$ cat config.mk
export PLATFORM = asap7
export DESIGN_NAME = mux2_rr_arbiter
export DESIGN_NICKNAME = d
export VERILOG_FILES = /design/src/rtl/mux2_rr_arbiter.sv
export SDC_FILE = /design/constraint.sdc
export NUM_CORES = 1
export LEC_CHECK = 0
export ABC_AREA = 1
export BUFFER_PORTS_ARGS = -buffer_cell BUFx2_ASAP7_75t_R
export CAP_MARGIN = 15
export CORE_UTILIZATION = 42
export CORNER = WC
export DETAILED_ROUTE_END_ITERATION = 16
export PLACE_DENSITY = 0.77
export SYNTH_ARGS = -nofsm -noshare
export SYNTH_HDL_FRONTEND = slang
export SYNTH_HIERARCHICAL = 1
export SYNTH_MINIMUM_KEEP_SIZE = 0
export SYNTH_SLANG_ARGS = --single-unit
$ cat constraint.sdc
# times in ps, capacitances in fF
create_clock -name clk -period 877 [get_ports clk]
set_clock_uncertainty 5 [all_clocks]
set_input_delay 87.7 -clock clk [delete_from_list [all_inputs] [get_ports clk]]
set_output_delay 87.7 -clock clk [all_outputs]
set_load 0.5 [all_outputs]
$ cat src/rtl/mux2_rr_arbiter.sv
// Two-requester arbiter for a shared 2:1 mux with burst-limited round-robin,
// feeding a one-entry valid/ready output register.

module mux2_rr_arbiter_port (
  input  logic i_rst_n,
  input  logic i_take,
  input  logic i_req,
  input  logic i_win_me,
  output logic o_gnt
);
  // Grant is purely combinational so it drops in the same cycle out_ready falls.
  assign o_gnt = i_rst_n && i_take && i_req && i_win_me;
endmodule

module mux2_rr_arbiter #(
  parameter int WIDTH     = 4,
  parameter int MAX_BURST = 2
) (
  input  logic             clk,
  input  logic             rst_n,
  input  logic             req0,
  input  logic [WIDTH-1:0] data0,
  output logic             gnt0,
  input  logic             req1,
  input  logic [WIDTH-1:0] data1,
  output logic             gnt1,
  output logic             out_valid,
  input  logic             out_ready,
  output logic [WIDTH-1:0] out_data,
  output logic             sel
);
  localparam int CW = $clog2(MAX_BURST + 1);
  localparam logic [CW-1:0] MAXC = CW'(MAX_BURST);
  localparam logic [CW-1:0] ONE  = CW'(1);

  typedef enum logic {OWN0 = 1'b0, OWN1 = 1'b1} own_e;

  typedef struct packed {
    logic             vld;
    logic [WIDTH-1:0] data;
    own_e             own;
    logic [CW-1:0]    cnt;
  } state_t;

  state_t                  r_st;
  state_t                  w_st_nxt;
  logic [1:0]              w_req;
  logic [1:0][WIDTH-1:0]   w_data;
  logic [1:0]              w_gnt;
  logic                    w_load_en;
  logic                    w_any;
  logic                    w_win;
  logic                    w_own;

  assign w_req     = {req1, req0};
  assign w_data    = {data1, data0};
  assign w_own     = logic'(r_st.own);
  assign w_load_en = !r_st.vld || out_ready;
  assign w_any     = |w_req;

  // Burst limit only matters under contention; a lone requester always wins.
  always_comb begin
    w_win = w_own;
    case (w_req)
      2'b01:   w_win = 1'b0;
      2'b10:   w_win = 1'b1;
      2'b11:   w_win = (r_st.cnt < MAXC) ? w_own : ~w_own;
      default: w_win = w_own;
    endcase
  end

  for (genvar g = 0; g < 2; g++) begin : g_port
    mux2_rr_arbiter_port u_port (
      .i_rst_n  (rst_n),
      .i_take   (w_load_en),
      .i_req    (w_req[g]),
      .i_win_me (w_win == (g == 1)),
      .o_gnt    (w_gnt[g])
    );
  end

  // Owner FSM: OWN0/OWN1 with a saturating burst counter; idle cycles keep burst state.
  always_comb begin
    w_st_nxt = r_st;
    if (w_load_en) begin
      if (w_any) begin
        w_st_nxt.vld  = 1'b1;
        w_st_nxt.data = w_data[w_win];
        if (w_win == w_own) begin
          w_st_nxt.cnt = (r_st.cnt >= MAXC) ? MAXC : r_st.cnt + ONE;
        end else begin
          w_st_nxt.own = own_e'(w_win);
          w_st_nxt.cnt = ONE;
        end
      end else begin
        w_st_nxt.vld = 1'b0;
      end
    end
  end

  always_ff @(posedge clk or negedge rst_n) begin
    if (!rst_n) r_st <= '0;
    else        r_st <= w_st_nxt;
  end

  assign gnt0      = w_gnt[0];
  assign gnt1      = w_gnt[1];
  assign out_valid = r_st.vld;
  assign out_data  = r_st.data;
  assign sel       = w_own;
endmodule
Word-level counts from Yosys, hierarchy flattened:

Index checks and enable logic that the tools add are counted.

* equality and inequality tests: 4
* multiplexer cells: 7
* order comparisons: 3
* add/sub/neg operators: 1
* bitwise gates (word level): 3
* reductions and logical operators: 10

Operators with widths (count)
* two-way mux 4 bit: 2
* logical AND 1 bit: 5
* == test 2 bit, second input constant: 2
* two-way mux 2 bit: 2
* inverter 1 bit: 3
* one-hot mux 1 bit (3 select lines): 1
* AND reduction 3 bit: 1
* adder 2 x 1 -> 2 bit, second input constant: 1
* == test 2 x 1 -> 1 bit, second input constant: 1
* greater-or-equal comparator 2 bit, second input constant: 1
* less-than comparator 1 x 2 -> 1 bit, second input constant: 1
* less-than comparator 2 bit, second input constant: 1
* two-way mux 1 bit: 2
* AND reduction 2 bit: 1
* OR reduction 2 bit: 1
* == test 1 bit: 1
* logical NOT 1 bit: 1
* logical OR 1 bit: 1

* input port bits: 13
* output and inout bits: 8
* word-level logic and storage cells: 32
* register bits after elaboration: 8

Longest topological paths before layout:

Gate-level depths: netlist (run 1).

* depth after elaboration: 6
* gate-level depth with buffers: 7
* depth with buffers taken out: 7

Cells and area by module:

The synthesis (run 1) kept the hierarchy.

Modules (own cells, without submodules)
* mux2_rr_arbiter: sequential area each 3.033 sq um, cells an instance 62, area each 7.873 sq um, times used 1
* mux2_rr_arbiter_port: sequential area each 0.000 sq um, cells an instance 3, area each 0.437 sq um, times used 2

Least setup slack after synthesis (run 1):

No wires, ideal clock.

* path kind: register -> output
* from: reg r_st[1] (netlist name)
* to: out gnt0
* stages on the path, launching flop included: 7
* setup slack: 492.8 ps
* buffers on the path: 0
* data required time: 784.3 ps
* arrival: 291.5 ps
* cells stage by stage: DFFASRHQNx1 NAND2x1 AOI21x1 NOR2x2 INVx1 NAND2x2 NOR2x2

* longest elaborated chain between the ends: 5

Ends and longest elaborated chain
* start, declared: RTL line 45 `state_t r_st;`
* start signal, assigned: RTL line 103 `else r_st <= w_st_nxt;`
* less-than comparator 2 bit: RTL line 67 `2'b11: w_win = (r_st.cnt < MAXC) ? w_own : ~w_own;`
* two-way mux 1 bit: RTL line 67
* one-hot mux 1 bit (3 select lines): RTL line 64 `case (w_req)`
* via w_win: RTL line 52 `logic w_win;`
* inverter 1 bit: RTL line 77 `.i_win_me (w_win == (g == 1)),`
* logical AND 1 bit: RTL line 12 `assign o_gnt = i_rst_n && i_take && i_req && i_win_me;`
* end, declared: RTL line 23 `output logic gnt0,`

The timed path passes the listed nets, and every way through them passes these cells.

Worst setup path in the final report (run 1):

Same ends and word-level chain as after synthesis.

==> results.cfg, run 1 <==
[status]
outcome = complete, no violations

[drt]
via_per_inst = 4.78
ant_nets = 0
wire_per_inst_um = 1.10
vias = 598
drt_iter0_drc = 5
first_pass_iters = 2
drcViolationCount = 0
wl_um = 137

[timing]
holdWs_ps = 29.8
fmax_mhz = 2040
period_share_pct = 55.9
final_hold_viol_count = 0
final-max-slew-violation-count = 0
rsz0062_at_grt = false
fin_ws_ps = 387
worst_slew_pin_slew_ps = 153
setup_viol = 0
timing.setup.tns_ps = 0
fin_crit_ps = 490
relSlewSlack_pct = 52.1

[yosys]
syn_inst = 68
yosysUniqueCellTypes = 17
synth_seq_area_share_pct = 34.7
yosysMostFrequentCell = AOI21x1
post-synth-top-area-cell = DFFASRHQNx1
async_reset_ff_share_pct = 100
ys_ff_latch = 8
yosys_warnings = 34
synth_top_area_share_pct = 34.7
synth_ff_type = DFFASRHQNx1
synth_commonest_cells = AOI21x1, INVx1, AND2x2, DFFASRHQNx1
synth_area_um2 = 8.75
synth.avg_cell_area_um2 = 0.129
netlist_top_cells_area = DFFASRHQNx1, AOI21x1, NOR2x2

[cells_and_area]
drive_above_1_share_pct = 45.2
final_nets = 108
fillers = 138
syn2layout_area_growth_pct = 28.7
antennaDiodeCount = 0

[clocking]
cts_setup_buffers = 0
clk_latency_ps = 54
clock-sinks = 8
cts-root-buf = BUFx2
cts_buffers = 3
cts_tree = done
clk_pin_slew_ps = 24
cts_hold_buf = 0
clock_path_buffers = 2
ctsResizeCount = 0
h-tree-depth = 1

[placed_design]
io_buffer_count = 20
place_congestion = 0.458
pre_cts_ws_ps = 426
hpwl_um = 118

[worst_setup_path]
cp.arrival_ps = 398
endpoint_kind = output port
crit_fanout = 6
required_ps = 784
start_kind = flip-flop
crit_type = flip-flop to output port

[pwr]
power_switching_uw = 17.6
p_int_uw = 25.7
ir_worst_vdd_mv = 1.29
finalPower_uw = 43.4
p_comb_share_pct = 52.6
p_clk_share_pct = 12.5
power.density_nw_per_um2 = 3850
p_sw_share_pct = 40.5
p_seq_share_pct = 34.9
p_leak_nw = 97.7

[global_routing]
use_m3_pct = 7.77
use_m4_pct = 1.98
top_usage_layer = M2
grt.m2_usage_pct = 9.05
grt_max_degree = 12
grt_pass1_vias = 621
grt_util_all_layers_pct = 4.63
grt_pass1_wl_um = 250
overflow = 0

[floorplanning]
die_h_um = 6.56
boundaryPins = 21
chipWidth_um = 6.56
core.rowCount = 16
core-area_um2 = 19.6
initial_core_util_pct = 44.6
die_area_um2 = 43.1

[job]
drv_cap = 0

[hold_path]
hold_path_class = input pin to asynchronous set/reset pin
==> routing by layer <==
metal / wire, µm / part of all wire, % / vias up
M4: 13 / 9.5 / 16
M1: - / - / 249
M3: 57 / 42 / 34
M7: 0 / 0 / -
M5: 19 / 14 / 0
M2: 47 / 34 / 299
M6: 0 / 0 / 0
==> stage by stage <==
stage          cell area [µm²]  instances  utilization (%)
2_1_floorplan             9.05         75                -
3_3_place_gp              11.0        122             56.3
4_1_cts                   11.3        125             57.4
6_report                  11.3        125             57.4
5_1_grt                   11.3        125             57.4
3_5_place_dp              11.0        122             56.3
==> final timing paths <==
path	from	slack (ps)	end	cells after the start
max	r_st[1]	387	gnt0	7
max in group asynchronous	rst_n	812	r_st[0]	1
min in group clk	data0[2]	51	out_data[2]	3
min reg2reg	r_st[0]	98	r_st[0]	2
min	rst_n	30	out_data[2]	1
max reg2reg	out_valid	535	r_st[1]	6
==> sequential cells by signal, summed over array words and instances, names as in the netlist <==
register	cells
sel	1
r_st	2
out_data	4
out_valid	1
==> layout by cell type (no fill, tap or decap), types with 2 or more instances in the layout <==
cell,Yosys,final
BUFx2,4,23
AOI21x1,10,10
INVx1,9,9
AND2x2,8,8
DFFASRHQNx1,8,8
TIEHIx1,1,8
NOR2x2,5,5
NAND2x1,5,5
OAI21x1,5,5
NAND2x2,4,4
AO21x1,2,2
OR3x1,2,2
==> power groups by stage <==
stage	Combinational (mW)	Clock (mW)	Sequential [mW]
finish	0.0228	0.00544	0.0151
global placement	0.0229	0	0.0153
detailed placement	0.0230	0	0.0154
floorplan	0.0196	0	0.0151
CTS	0.0231	0.00564	0.0152
global route	0.0244	0.00603	0.0153
==> cell type report <==
cell class                      instances  area [µm²]  area share, %
Clock buffer                            3       0.219           1.94
Inverter                               11       0.539           4.79
Multi-Input combinational cell         43        4.72           42.0
Sequential cell                         8        3.03           26.9
Tap cell                               32       0.933           8.29
Tie cell                                8       0.350           3.11
Timing Repair Buffer                   20        1.46           13.0
==> worst max-delay path, stage by stage, from the launching register on <==
cell and delay, ps:
DFFASRHQNx1 107, NAND2x1 42, AOI21x1 44, NOR2x2 47
INVx1 33, NAND2x2 24, NOR2x2 15, BUFx2 29
==> cells by family after synthesis <==
kind of cell	Yosys count	synth area share, %
and+or+nand+nor	26	32.0
AOI/OAI and AO/OA	17	22.0
buffers and inverters	16	10.8
DFF	8	34.7
other	1	0.500
(Power assumes the default switching activity.)
==> run 2: changes to the inputs <==
--- a/config.mk
+++ b/config.mk
@@ -5,13 +5,13 @@
 export SDC_FILE = /design/constraint.sdc
 export NUM_CORES = 1
 export LEC_CHECK = 0
-export ABC_AREA = 1
+export ABC_AREA = 0
 export BUFFER_PORTS_ARGS = -buffer_cell BUFx2_ASAP7_75t_R
 export CAP_MARGIN = 15
 export CORE_UTILIZATION = 42
 export CORNER = WC
 export DETAILED_ROUTE_END_ITERATION = 16
-export PLACE_DENSITY = 0.77
+export PLACE_DENSITY = 0.79
 export SYNTH_ARGS = -nofsm -noshare
 export SYNTH_HDL_FRONTEND = slang
 export SYNTH_HIERARCHICAL = 1
==> constraint.sdc (replaced) <==
# times in ps, capacitances in fF
create_clock -name clk -period 434 [get_ports clk]
set_clock_uncertainty 5 [all_clocks]
set_input_delay 43.4 -clock clk [delete_from_list [all_inputs] [get_ports clk]]
set_output_delay 43.4 -clock clk [all_outputs]
set_load 0.5 [all_outputs]
==> run 2 against run 1 <==
Effect of this change:
- final cell count is 5.6% higher
- highest routed layer unchanged
- synthesized cell count is 12% higher
- utilization is 4.2 points lower
- synthesized area is 8.3% higher
- clock power is 110% higher
- critical path type unchanged
- worst hold slack worse by 26 ps
- wire length is 24% higher
- design area is 1.9% higher
- sequential power is 130% higher
==> results.cfg, run 2 <==
[yosys]
post-synth-top-area-cell = DFFASRHQNx1
ys_ff_latch = 8
synth_ff_type = DFFASRHQNx1
netlist_top_cells_area = DFFASRHQNx1, BUFx6f, NAND2x1
syn_inst = 76
yosys_warnings = 34
async_reset_ff_share_pct = 100
synth.avg_cell_area_um2 = 0.125
synth_top_area_share_pct = 32.0
yosysMostFrequentCell = INVx1
synth_commonest_cells = INVx1, NAND2x1, DFFASRHQNx1
synth_area_um2 = 9.48
yosysUniqueCellTypes = 22
synth_seq_area_share_pct = 32.0

[timing]
final-max-slew-violation-count = 0
fin_crit_ps = 421
setup_viol = 0
timing.setup.tns_ps = 0
relSlewSlack_pct = 73.2
worst_slew_pin_slew_ps = 85.6
fmax_mhz = 2380
final_hold_viol_count = 0
fin_ws_ps = 13.5
period_share_pct = 96.9

[worst_setup_path]
required_ps = 386
crit_type = flip-flop to output port
crit_fanout = 5
endpoint_kind = output port
start_kind = flip-flop
cp.arrival_ps = 372

[global_routing]
grt_util_all_layers_pct = 4.96
grt_pass1_vias = 677
grt_pass1_wl_um = 271
overflow = 0
grt_max_degree = 13

[drt]
wl_m4_um = 22
wl_m3_um = 72
drt_iter0_drc = 22
vias = 711
first_pass_iters = 2
via_per_inst = 5.39
drt-m2-wl_um = 61
wl_um = 170
ant_nets = 0
drcViolationCount = 0
wire_per_inst_um = 1.29

[pwr]
power.density_nw_per_um2 = 8070
p_int_uw = 58.2
finalPower_uw = 92.6
p_seq_share_pct = 36.7
p_sw_share_pct = 37.0
p_leak_nw = 99.6
p_comb_share_pct = 51.1
p_clk_share_pct = 12.2
power_switching_uw = 34.3
ir_worst_vdd_mv = 2.40

[cells_and_area]
final_nets = 113
finalNonFillerCells = 132
largest_register_ffs = 4
layout_commonest_cell = BUFx2
antennaDiodeCount = 0
drive_above_1_share_pct = 49.0
syn2layout_area_growth_pct = 21.1
final_cell_mix = BUFx2, INVx1, NAND2x1
fin_util_pct = 53.2

[placed_design]
io_buffer_count = 20
hpwl_um = 131
placed_cells = 125
place_congestion = 0.458
pre_cts_ws_ps = 52.2

[floorplanning]
die_area_um2 = 45.6
die_h_um = 6.75
boundaryPins = 21
core-area_um2 = 21.6
core.rowCount = 17
initial_core_util_pct = 43.9
chipWidth_um = 6.75

[hold_path]
hold_path_class = input pin to asynchronous set/reset pin

[clocking]
clock-sinks = 8
cts_tree = done
cts_buffers = 3
clk_pin_slew_ps = 25
cts-root-buf = BUFx2
clock_path_buffers = 2
h-tree-depth = 1
clk_latency_ps = 55

[status]
outcome = complete, no violations

[job]
drv_cap = 0
run 2: final timing paths:
path,from,end,slack [ps],depth (start not counted)
worst max-delay path,r_st[1],gnt1,13,6
worst min-delay path,rst_n,out_data[1],4,2
worst max register to register,r_st[1],out_data[2],63,5
worst min register to register,out_valid,out_valid,125,2
max in group asynchronous,rst_n,r_st[0],397,2
min in group clk,req1,out_valid,28,3
run 2: cell families (layout without fill, tap and decap cells):
logic type	count (synthesis)	in the layout	share of synthesized area (%)
other cells	1	8	0.462
compound gates	15	15	18.5
flops	8	8	32.0
buf+inv	23	38	19.4
simple gates	29	29	29.7
run 2: power by group through the flow:
| stage | clock network (mW) | logic [mW] | registers (mW) |
|---|---|---|---|
| 5_1_grt | 0.0122 | 0.0499 | 0.0347 |
| 6_report | 0.0113 | 0.0473 | 0.0340 |
| 2_1_floorplan | 0 | 0.0474 | 0.0336 |
| 4_1_cts | 0.0116 | 0.0457 | 0.0339 |
| 3_5_place_dp | 0 | 0.0441 | 0.0343 |
| 3_3_place_gp | 0 | 0.0434 | 0.0340 |
run 2: metrics by stage:
step	hold WS [ps]	cell area, µm²
2_1_floorplan	10.2	9.78
3_3_place_gp	44.6	10.9
3_5_place_dp	45.5	10.9
4_1_cts	3.87	11.3
5_1_grt	2.80	11.5
6_report	3.68	11.5
run 2: worst max-delay path: stages (launching register included):
cell	delay, ps
DFFASRHQNx1	119
NAND2x2	28
OA211x2	49
NOR2x2	25
INVx1	17
AND4x2	51
BUFx2	27
run 2: repair_timing:
| action | 4_1_cts | 5_1_grt |
|---|---|---|
| gates resized for setup | 1 | 0 |
| hold buffers | 1 | 0 |
| pin swaps | 1 | 1 |
| setup buffers | 1 | 2 |
| gates cloned | 0 | 0 |
| endpoints found under the hold margin | 8 | 0 |
| endpoints found under the setup margin | 2 | 2 |
run 2: area by class of cell:
| class | count | area, µm² |
|---|---|---|
| Fill cell | 118 | 10.1 |
| Timing Repair Buffer | 25 | 1.82 |
| Clock buffer | 3 | 0.219 |
| Sequential cell | 8 | 3.03 |
| Inverter | 10 | 0.437 |
| Tap cell | 34 | 0.991 |
| Tie cell | 8 | 0.350 |
| Multi-Input combinational cell | 44 | 4.62 |
run 2: per-layer routing:
metal	up-vias	part of all wire (%)	global-route usage [%]
M5	0	7.6	3.65
M6	0	0	0
M3	38	42	8.35
M1	280	-	-
M2	378	36	10.0
M4	15	13	2.89
M7	-	0	0
==> run 3: changes to the inputs <==
--- a/config.mk
+++ b/config.mk
@@ -11,6 +11,7 @@
 export CORE_UTILIZATION = 42
 export CORNER = WC
 export DETAILED_ROUTE_END_ITERATION = 16
+export MAX_ROUTING_LAYER = M5
 export PLACE_DENSITY = 0.79
 export SYNTH_ARGS = -nofsm -noshare
 export SYNTH_HDL_FRONTEND = slang
==> run 3 against run 2 <==
Effect of this change:
- final cell count unchanged
- wire length is 1.8% higher
- power is 0.51% higher
- design area is 0.13% higher
- worst hold slack lost 0.46 ps
- sequential power hardly changed
- register-to-register slack is essentially flat
- setup slack worse by 0.17 ps
- die area did not move
- sequential share of layout area hardly changed
- largest power group unchanged
- highest routed layer unchanged
==> results.cfg, run 3 (synthesis gave the netlist of run 2 again) <==
[pwr]
power.density_nw_per_um2 = 8100
p_leak_nw = 101
finalPower_uw = 93.1
ir_worst_vdd_mv = 2.39

[worst_setup_path]
required_ps = 386
critPathBufInv = 2
crit_type = flip-flop to output port
reg2reg_depth = 5
r2r-start = r_st[1]
crit_family = flip-flops
regToRegEndpoint = out_data[2]
crit_chain = NAND2x2 -> OA211x2 -> NOR2x2 -> INVx1 -> AND4x2 -> BUFx3
endpoint_kind = output port
slowest_delay_ps = 119
cp.arrival_ps = 372
start_kind = flip-flop
crit_fanout = 5
crit_start = r_st[1]
cp.depth = 6
slowest_stage = DFFASRHQNx1
reg2reg_slack_ps = 64

[clocking]
clock_path_buffers = 2
cts-root-buf = BUFx2
cts_buffers = 3
clk_latency_ps = 55
clk_pin_slew_ps = 25
cts_tree = done
h-tree-depth = 1
clock-sinks = 8

[cells_and_area]
fillers = 131
drive_above_1_share_pct = 49.0
final_nets = 113
layout_commonest_cell = BUFx2
antennaDiodeCount = 0
final_cell_mix = BUFx2, INVx1, NAND2x1
syn2layout_area_growth_pct = 21.2
fin_util_pct = 53.3
largest_register_ffs = 4

[timing]
final-max-slew-violation-count = 0
period_share_pct = 96.9
setup_viol = 0
fin_crit_ps = 421
relSlewSlack_pct = 73.2
fmax_mhz = 2380
timing.setup.tns_ps = 0
worst_slew_pin_slew_ps = 85.6
rsz0062_at_grt = false
final_hold_viol_count = 0
holdWs_ps = 3.22

[floorplanning]
core-area_um2 = 21.6
die_area_um2 = 45.6
die_h_um = 6.75
initial_core_util_pct = 43.9
chipWidth_um = 6.75
core.rowCount = 17
boundaryPins = 21

[drt]
drt_iter0_drc = 15
via_per_inst = 5.37
vias = 709
wl_um = 173
first_pass_iters = 2
ant_nets = 0
wire_per_inst_um = 1.31
drcViolationCount = 0

[global_routing]
grt_util_all_layers_pct = 6.78
grt_pass1_wl_um = 282
grt_pass1_vias = 670
overflow = 0
grt_max_degree = 13

[job]
drv_cap = 0

[hold_path]
hold_path_class = input pin to asynchronous set/reset pin

[placed_design]
io_buffer_count = 20
place_congestion = 0.488
hpwl_um = 133

[status]
outcome = complete, no violations
-- run 3: changes by cell type in the layout (fill, tap and decap cells not counted) --
cell / change
BUFx3: +1
BUFx2: -1
-- run 3: repair_timing --
action	4_1_cts	5_1_grt
setup endpoints to repair	2	2
pin swaps	1	2
setup buffers	1	2
endpoints found under the hold margin	8	0
gates resized for setup	1	1
hold buffers	1	0
-- run 3: final cells by class --
type                    count  area (µm²)  share of cell area (%)
flip-flops and latches      8        3.03                    26.4
repair buffers             25        1.84                    16.0
multi-input cells          44        4.62                    40.2
well taps                  34       0.991                    8.63
inverters                  10       0.437                    3.81
clock buffers               3       0.219                    1.90
tie cells                   8       0.350                    3.05
-- run 3: worst max path at each step --
stage | end
finish | gnt1
CTS | gnt1
detailed placement | gnt1
global route | gnt1
global placement | gnt1
floorplan | out_data[0]
-- run 3: where the power goes --
part / internal (mW) / switching, mW
Combinational: 0.0259 / 0.0217
Sequential: 0.0269 / 0.00707
Clock: 0.00550 / 0.00591
-- run 3: stage by stage --
stage / cells / worst slack, ps / instance area (µm²)
floorplan: 83 / 89.2 / 9.78
global placement: 125 / 55.9 / 10.9
detailed placement: 125 / 52.8 / 10.9
CTS: 130 / 3.80 / 11.3
global route: 132 / 0.487 / 11.5
finish: 132 / 13.3 / 11.5
-- run 3: routing by layer --
layer,track usage (%),wire length [µm]
M2,11.1,64
M3,9.23,78
M4,2.31,20
M5,3.25,10
M6,-,0
M7,-,0
